`config.mk`:
```
export PLATFORM = ihp-sg13g2
export DESIGN_NAME = inst_fetch_queue
export DESIGN_NICKNAME = d
export VERILOG_FILES = /design/src/rtl/inst_fetch_queue.sv
export SDC_FILE = /design/constraint.sdc
export NUM_CORES = 1
export LEC_CHECK = 0
export BUFFER_PORTS_ARGS = -buffer_cell sg13g2_buf_2
export CAP_MARGIN = 10
export CELL_PAD_IN_SITES_DETAIL_PLACEMENT = 2
export CELL_PAD_IN_SITES_GLOBAL_PLACEMENT = 2
export CORE_AREA = 18 18 237 240
export CTS_CLUSTER_DIAMETER = 80
export DETAILED_ROUTE_END_ITERATION = 6
export DIE_AREA = 0 0 255 258
export PLACE_DENSITY = 0.94
export SYNTH_ARGS = -nofsm -noshare
export SYNTH_HDL_FRONTEND = slang
export SYNTH_SLANG_ARGS = --single-unit
export TNS_END_PERCENT = 50
```
`constraint.sdc`:
```
create_clock -name i_cpu_clk -period 3.3 [get_ports i_cpu_clk]
set_input_delay 0.66 -clock i_cpu_clk [delete_from_list [all_inputs] [get_ports i_cpu_clk]]
set_output_delay 0.66 -clock i_cpu_clk [all_outputs]
set_load 0.1 [all_outputs]
```
`src/rtl/inst_fetch_queue.sv`:
```
// ============================================================================
// inst_fetch_queue
//
// Instruction fetch queue that sits between the IF and ID stages. It buffers
// {pc, inst} pairs from fetch, so IF can keep fetching while ID stalls, and it
// presents the oldest entry to decode. A branch/jump redirect from EX flushes
// every queued entry.
//
// Parameters
//   DEPTH  entry count; must be a power of two, >= 2
//   AW     pointer width, derived from DEPTH (do not override)
//
// Ports
//   i_cpu_clk          clock; all state updates on the rising edge
//   i_cpu_rst          synchronous reset, active-high
//   i_flush            redirect from EX; discards all queued entries
//   i_in_valid         fetch offers an entry this cycle
//   o_in_ready         queue accepts an entry (registered count != DEPTH)
//   i_in_pc            fetch PC
//   i_in_inst          fetched instruction word
//   o_out_valid        head entry valid
//   i_out_ready        ID consumes the head this cycle
//   o_out_pc           head PC (0 when empty)
//   o_out_inst         head instruction (LoongArch NOP when empty)
//   o_out_imm_field    o_out_inst[25:0]; drives the sign-extension unit's din
//   o_count            occupied entries, 0..DEPTH
//
// Build option
//   FWFT_BYPASS_EN     when defined, an entry offered to an empty queue is
//                      presented to decode in the same cycle; if decode takes
//                      it right away it is never stored.
// ============================================================================
module inst_fetch_queue #(
    parameter  int DEPTH = 4,
    localparam int AW    = $clog2(DEPTH)
) (
    input  logic          i_cpu_clk,
    input  logic          i_cpu_rst,
    input  logic          i_flush,
    input  logic          i_in_valid,
    output logic          o_in_ready,
    input  logic [31:0]   i_in_pc,
    input  logic [31:0]   i_in_inst,
    output logic          o_out_valid,
    input  logic          i_out_ready,
    output logic [31:0]   o_out_pc,
    output logic [31:0]   o_out_inst,
    output logic [25:0]   o_out_imm_field,
    output logic [AW:0]   o_count
);

    // andi r0,r0,0 -- what decode sees whenever the queue has nothing to offer
    localparam logic [31:0] InstNop   = 32'h0340_0000;
    localparam logic [AW:0] CountFull = (AW+1)'(DEPTH);
    localparam logic [AW:0] CountOne  = (AW+1)'(1);
    localparam logic [AW-1:0] PtrOne  = AW'(1);

    logic [31:0]   r_pc_mem   [DEPTH];
    logic [31:0]   r_inst_mem [DEPTH];
    logic [AW-1:0] r_wr_ptr;
    logic [AW-1:0] r_rd_ptr;
    logic [AW:0]   r_count;

    logic          w_in_ready;
    logic          w_not_empty;
    logic          w_bypass;
    logic          w_out_valid;
    logic          w_push;
    logic          w_pop;
    logic [31:0]   w_out_pc;
    logic [31:0]   w_out_inst;

    // Acceptance looks only at the registered count, so a full queue stays
    // closed even if decode pops in the same cycle. This keeps out_ready off
    // the in_ready timing path.
    assign w_in_ready  = (r_count != CountFull);
    assign w_not_empty = (r_count != '0);

`ifdef FWFT_BYPASS_EN
    // Empty queue with a live fetch: show the incoming entry straight away.
    // A redirect in the same cycle suppresses it, since that entry is dead.
    assign w_bypass = ~w_not_empty & i_in_valid & ~i_flush;
`else
    assign w_bypass = 1'b0;
`endif

    assign w_out_valid = w_not_empty | w_bypass;
    assign w_push      = i_in_valid & w_in_ready;
    assign w_pop       = w_out_valid & i_out_ready;

    // Head selection. A bypassed entry that is popped right away still walks
    // both pointers forward together, so it lands in the slot just being
    // vacated and the count stays at zero without special handling.
    always_comb begin
        w_out_pc   = 32'h0;
        w_out_inst = InstNop;
        if (w_not_empty) begin
            w_out_pc   = r_pc_mem[r_rd_ptr];
            w_out_inst = r_inst_mem[r_rd_ptr];
        end else if (w_bypass) begin
            w_out_pc   = i_in_pc;
            w_out_inst = i_in_inst;
        end
    end

    // Entry storage. It carries no reset: a slot is only ever read after it
    // has been written, and the empty-queue outputs come from the mux above.
    always_ff @(posedge i_cpu_clk) begin
        if (w_push) begin
            r_pc_mem[r_wr_ptr]   <= i_in_pc;
            r_inst_mem[r_wr_ptr] <= i_in_inst;
        end
    end

    // Pointer and occupancy bookkeeping. Reset and flush both return the
    // queue to empty, and either one wins over a push or pop in that cycle.
    // The pointers are power-of-two sized, so they wrap on their own.
    always_ff @(posedge i_cpu_clk) begin
        if (i_cpu_rst || i_flush) begin
            r_wr_ptr <= '0;
            r_rd_ptr <= '0;
            r_count  <= '0;
        end else begin
            if (w_push) begin
                r_wr_ptr <= r_wr_ptr + PtrOne;
            end
            if (w_pop) begin
                r_rd_ptr <= r_rd_ptr + PtrOne;
            end
            if (w_push && !w_pop) begin
                r_count <= r_count + CountOne;
            end else if (w_pop && !w_push) begin
                r_count <= r_count - CountOne;
            end
        end
    end

    assign o_in_ready      = w_in_ready;
    assign o_out_valid     = w_out_valid;
    assign o_out_pc        = w_out_pc;
    assign o_out_inst      = w_out_inst;
    assign o_out_imm_field = w_out_inst[25:0];
    assign o_count         = r_count;

endmodule

```
==> run metrics, run 1 <==
CTS tree done; ys flop type dfrbpq_1; Critical Path End o_out_imm_field[9]; synth warn 1; Mapped Cells 778; Arr. time, crit path 1.75 ns; htree depth 3; Reg2Reg Depth 6; P per Cell Area 327.5 mW/mm2; Worst slew margin 81.22%; die width 255 um; Reg-to-Reg End r_inst_mem[3][29]; cts hold-fix bufs 0; Rows 58; initial antenna violation count 0; Max Cap Violations 0; Post-DP HPWL 32.77 mm; non-filler cells, final 1256; gpl congestion 0.5023; Max Used Layer Metal5; post-synth top area cell dfrbpq_1; ANT cells 0; largest net degree at the start of global routing 9; Die Ht 258 um; Worst R2R Setup Slack 1.62 ns; Seq pwr share 57.7%; Psw 1.558 mW; Core Util, Final 56.75%; sw frac 17.50%; Metal4 wire len 396 um; WL final 45.27 mm; final hold vios 0; Yosys cell types 32; synth-to-layout area growth 19.47%; post-CTS setup buffers 0; fin area 0.02717 mm2; vias in the first global route 8377; number of fill cells 2547; Power, Total 8.899 mW; fmax 414.6 MHz; Tcrit/Tclk final 73.08%; I/O pin cnt 164; Vias 7307; Synth top area share 57.08%; maximum buffer depth of the clock tree 3; Slew Limit Fails 0; Routed Metal3 length 17.87 mm; total grt overflow 0; worst hold path type reg -> reg; setup ws final 0.8883 ns; Post-Syn Area 0.02275 mm2; RSZ-0062 raised after global routing no; pre-CTS setup slack 1.140 ns; first-pass GRT wire length 67.69 mm; Synth top cells by count dfrbpq_1 (265), mux2_1 (256), mux4_1 (64), and2_1 (62), buf_1 (27); Final #Nets 1319; I/O Buffers 163; cell with the most instances after synthesis dfrbpq_1; status complete, no violations; combinational power share 8.6%; final setup TNS 0 ns; well tap count 0; Synth area leaders dfrbpq_1 (57%), mux2_1 (20%), mux4_1 (11%); Final Hold Slack 0.3162 ns; cts bufs inserted 43; Syn Area/Cell 29.24 um2; Critical R2R Launch o_count[0]; layout cell share with drive strength beyond 1 17.91%; TritonCTS Sinks 265; Metal2 WL 26.99 mm; placed cell count 1205; Synth Register Bits 265; clock power share 33.7%; Fin Clk Skew 0.005976 ns; Initial Util 47.50%; GRT Overall Usage 9.030%; Routed wire per std cell 36.04 um; DP Area 0.02510 mm2; actual slew at the worst max-slew pin 0.4710 ns; router iterations before antenna repair 4; Vias/cell 5.818; Max VDD drop 5.060 mV; core area 0.04788 mm2; first-iteration detailed-routing DRC count 305; Clock Latency Late Sink 0.31 ns; Pint 7.340 mW; DRC Markers 0; clock-pin slew on the worst setup and hold paths 0.02 ns; register area share after synthesis 57.08%; post-cts repair resize count 0; Leakage Power 1475 nW; DIE AREA 0.06579 mm2; Crit Path Max Fanout 6; clock root cell buf_8; fin crit period 2.412 ns; Crit. End Element primary output; max-fanout violation count 0; type of the worst setup path reg -> out; post-route ant nets 0; worst endpoint required time 2.64 ns; Finish-stage setup viols 0; CP Launch Type register
[power by group through the flow]
stage / clock (mW) / combinational, mW / sequential [mW]
finish: 2.99 / 0.767 / 5.14
global route: 3.14 / 0.825 / 5.17
CTS: 3.02 / 0.764 / 5.14
detailed placement: 0 / 0.747 / 5.16
global placement: 0 / 0.725 / 5.14
floorplan: 0 / 0.617 / 5.09
[how the worst min path moves through the flow]
stage | from | end | slack (ns) | depth (start not counted)
after floorplan | r_inst_mem[1][0] | r_inst_mem[1][0] | 0.30 | 1
after global placement | r_inst_mem[2][6] | r_inst_mem[2][6] | 0.31 | 1
after detailed placement | r_inst_mem[1][5] | r_inst_mem[1][5] | 0.31 | 1
after CTS | r_inst_mem[3][6] | r_inst_mem[3][6] | 0.32 | 1
after global routing | r_inst_mem[0][11] | r_inst_mem[0][11] | 0.33 | 1
final | r_pc_mem[2][13] | r_pc_mem[2][13] | 0.32 | 1
[state kept, by name, indices dropped and copies added (netlist names), named ones only]
| register | flops |
|---|---|
| r_wr_ptr | 2 |
| r_inst_mem | 128 |
| o_count | 3 |
| r_rd_ptr | 2 |
| r_pc_mem | 128 |
[layout make-up]
type / count / area [um2] / share of cell area [%]
flip-flops and latches: 265 / 12980 / 47.77
multi-input cells: 429 / 8107 / 29.83
repair buffers: 242 / 2059 / 7.578
clock buffers: 50 / 2072 / 7.625
inverters: 4 / 23.59 / 0.08680
tie cells: 265 / 1923 / 7.078
clock inverters: 1 / 7.258 / 0.02671
[per-layer routing]
layer | GRT usage, % | vias up
Metal5 | 0 | -
Metal4 | 0.08015 | 2
Metal3 | 12.81 | 65
Metal2 | 24.62 | 3473
Metal1 | - | 3767
[cell families (layout without fill, tap and decap cells)]
group	Yosys count	in the layout	share of synthesized area, %
AOI/OAI and AO/OA	8	8	0.3669
xor gates and xnor gates	4	4	0.2553
buffers and inverters	83	297	7.251
DFF	265	265	57.08
muxes	320	320	31.14
other	1	265	0.03191
and+or+nand+nor	97	97	3.877
[critical path, stage by stage (launching register included)]
cell      delay, ns
dfrbpq_1       0.21
buf_1          0.30
buf_1          0.34
mux4_1         0.31
and2_1         0.10
buf_2          0.19
[layout by cell type (no fill, tap or decap), types with 2 or more instances in the layout]
cell / synthesis / layout
a21oi_1: 3 / 3
and2_1: 62 / 62
and3_1: 2 / 2
buf_1: 27 / 75
buf_16: 22 / 41
buf_2: 14 / 167
buf_8: 8 / 9
dfrbpq_1: 265 / 265
inv_1: 3 / 3
inv_2: 1 / 2
mux2_1: 256 / 256
mux4_1: 64 / 64
nand2_1: 5 / 5
nor2_1: 9 / 9
nor2b_1: 4 / 4
nor3_1: 3 / 3
o21ai_1: 3 / 3
or2_1: 4 / 4
tiehi: 1 / 265
xnor2_1: 2 / 2
xor2_1: 2 / 2
Power figures use the tool's default switching activity.
==> run 2, diff against run 1 <==
- CORE_AREA: 18 18 237 240 -> 18 18 247 250
- DIE_AREA: 0 0 255 258 -> 0 0 265 268
- PLACE_DENSITY: 0.94 -> 0.87
- clock period: 3.3 -> 2.5 ns (I/O delays scaled with it)
==> run 2 against run 1 <==
Compared with the run above: non-clock buffer count is 1 higher; sequential power is 32% higher; power is 32% higher; critical endpoint is now o_out_pc[21].
==> run metrics, run 2 (same netlist as run 1, synthesis figures left out) <==
I/O pin cnt 164 (unchanged); Fin Clk Skew 0.007646 ns (was 0.005976 ns); DIE AREA 0.07102 mm2 (was 0.06579 mm2); fmax 454.8 MHz; first-iteration detailed-routing DRC count 236 (was 305); RSZ-0062 raised after global routing no (unchanged); Worst R2R Setup Slack 0.84 ns (was 1.62 ns); number of fill cells 2912 (was 2547); Post-DP HPWL 32.30 mm (was 32.77 mm); gpl congestion 0.5132 (was 0.5023); Initial Util 43.17% (was 47.50%); DP Area 0.02590 mm2 (was 0.02510 mm2); type of the worst setup path reg -> out (unchanged); setup ws final 0.3015 ns (was 0.8883 ns); Rows 61 (was 58); Die Ht 268 um (was 258 um); vias in the first global route 8379 (was 8377); ANT cells 0 (unchanged); layout cell share with drive strength beyond 1 19.38% (was 17.91%); worst hold path type reg -> reg (unchanged); sw frac 17.32% (was 17.50%); initial antenna violation count 0 (unchanged); clock root cell buf_8 (unchanged); Tcrit/Tclk final 87.94%; post-CTS setup buffers 0 (unchanged); actual slew at the worst max-slew pin 0.3961 ns (was 0.4710 ns); post-cts repair resize count 0 (unchanged); Clock Latency Late Sink 0.30 ns (was 0.31 ns); Worst slew margin 84.20% (was 81.22%); Arr. time, crit path 1.70 ns (was 1.75 ns); Crit. End Element primary output (unchanged); worst endpoint required time 2.00 ns (was 2.64 ns); Seq pwr share 57.8% (was 57.7%); fin area 0.02796 mm2 (was 0.02717 mm2); placed cell count 1206 (was 1205); Pint 9.677 mW (was 7.340 mW); core area 0.05268 mm2 (was 0.04788 mm2); Crit Path Max Fanout 8 (was 6); TritonCTS Sinks 265 (unchanged); Psw 2.028 mW (was 1.558 mW); clock power share 33.2% (was 33.7%); WL final 43.52 mm (was 45.27 mm); combinational power share 8.9% (was 8.6%); Leakage Power 1744 nW (was 1475 nW); cts bufs inserted 43 (unchanged); status complete, no violations (unchanged); CP Launch Type register (unchanged); post-route ant nets 0 (unchanged); total grt overflow 0 (unchanged); pre-CTS setup slack 0.5909 ns (was 1.140 ns); hold_sp r_pc_mem[1][5] (was r_pc_mem[2][13]); Slew Limit Fails 0 (unchanged); DRC Markers 0 (unchanged); final hold vios 0 (unchanged); largest net degree at the start of global routing 9 (unchanged); Critical R2R Launch o_count[0] (unchanged); cts hold-fix bufs 0 (unchanged); synth-to-layout area growth 22.91% (was 19.47%); Routed wire per std cell 34.57 um (was 36.04 um); Finish-stage setup viols 0 (unchanged); clock-pin slew on the worst setup and hold paths 0.03 ns (was 0.02 ns); Max Cap Violations 0 (unchanged); maximum buffer depth of the clock tree 3 (unchanged); P per Cell Area 418.8 mW/mm2 (was 327.5 mW/mm2); Power, Total 11.71 mW (was 8.899 mW); max-fanout violation count 0 (unchanged); well tap count 0 (unchanged); most frequent cells in the layout dfrbpq_1 (265), tiehi (265), mux2_1 (256), buf_2 (160), mux4_1 (64) (was dfrbpq_1 (265), tiehi (265), mux2_1 (256), buf_2 (167), buf_1 (75)); final setup TNS 0 ns (unchanged); Final #Nets 1320 (was 1319); non-filler cells, final 1259 (was 1256); Max VDD drop 3.663 mV (was 5.060 mV); router iterations before antenna repair 4 (unchanged); I/O Buffers 163 (unchanged); Vias 7136 (was 7307); Vias/cell 5.668 (was 5.818); GRT Overall Usage 7.971% (was 9.030%); die width 265 um (was 255 um); first-pass GRT wire length 65.46 mm (was 67.69 mm); CTS tree done (unchanged); fin crit period 2.199 ns; htree depth 3 (unchanged)
[run 2: cell count changes in the layout (fill, tap and decap cells not counted)]
cell / before / now
buf_1: 75 / 56
buf_16: 41 / 60
buf_2: 167 / 160
buf_4: 0 / 7
inv_1: 3 / 6
inv_2: 2 / 1
inv_4: 0 / 1
[run 2: path summary, 6_finish.rpt]
kind	end	cells after the start
setup / recovery	o_out_pc[21]	5
hold / removal	r_pc_mem[1][5]	1
setup reg to reg	r_inst_mem[1][20]	6
hold reg to reg	r_pc_mem[1][5]	1
[run 2: layer usage]
layer	routed length, um	track usage, %
Metal4	125	0
Metal5	0	0
Metal2	26030	21.00
Metal3	17370	11.75
[run 2: power groups by stage]
stage | Sequential, mW | Combinational (mW) | Clock (mW)
6_report | 6.77 | 1.05 | 3.89
5_1_grt | 6.82 | 1.13 | 4.10
4_1_cts | 6.78 | 1.05 | 3.95
3_5_place_dp | 6.81 | 1.03 | 0
3_3_place_gp | 6.79 | 1.00 | 0
2_1_floorplan | 6.71 | 0.815 | 0
[run 2: stage by stage]
step | util, % | hold slack [ns]
2_1_floorplan | - | 0.2985
3_3_place_gp | 49.17 | 0.3077
3_5_place_dp | 49.17 | 0.3096
4_1_cts | 53.07 | 0.3193
5_1_grt | 53.07 | 0.3232
6_report | 53.07 | 0.3146
[run 2: cell type report]
cell class / instances / area, um2 / area share, %
timing repair buffer: 243 / 2867 / 10.25
inverter: 4 / 23.59 / 0.08437
clock inverter: 4 / 27.22 / 0.09735
sequential: 265 / 12980 / 46.44
multi-input combinational: 429 / 8107 / 29.00
tie: 265 / 1923 / 6.880
clock buffer: 49 / 2027 / 7.249
[run 2: critical path, cell delays in order (launching register included)]
cell	delay, ns
dfrbpq_1	0.32
buf_2	0.27
buf_1	0.26
mux4_1	0.31
and2_1	0.13
buf_16	0.10
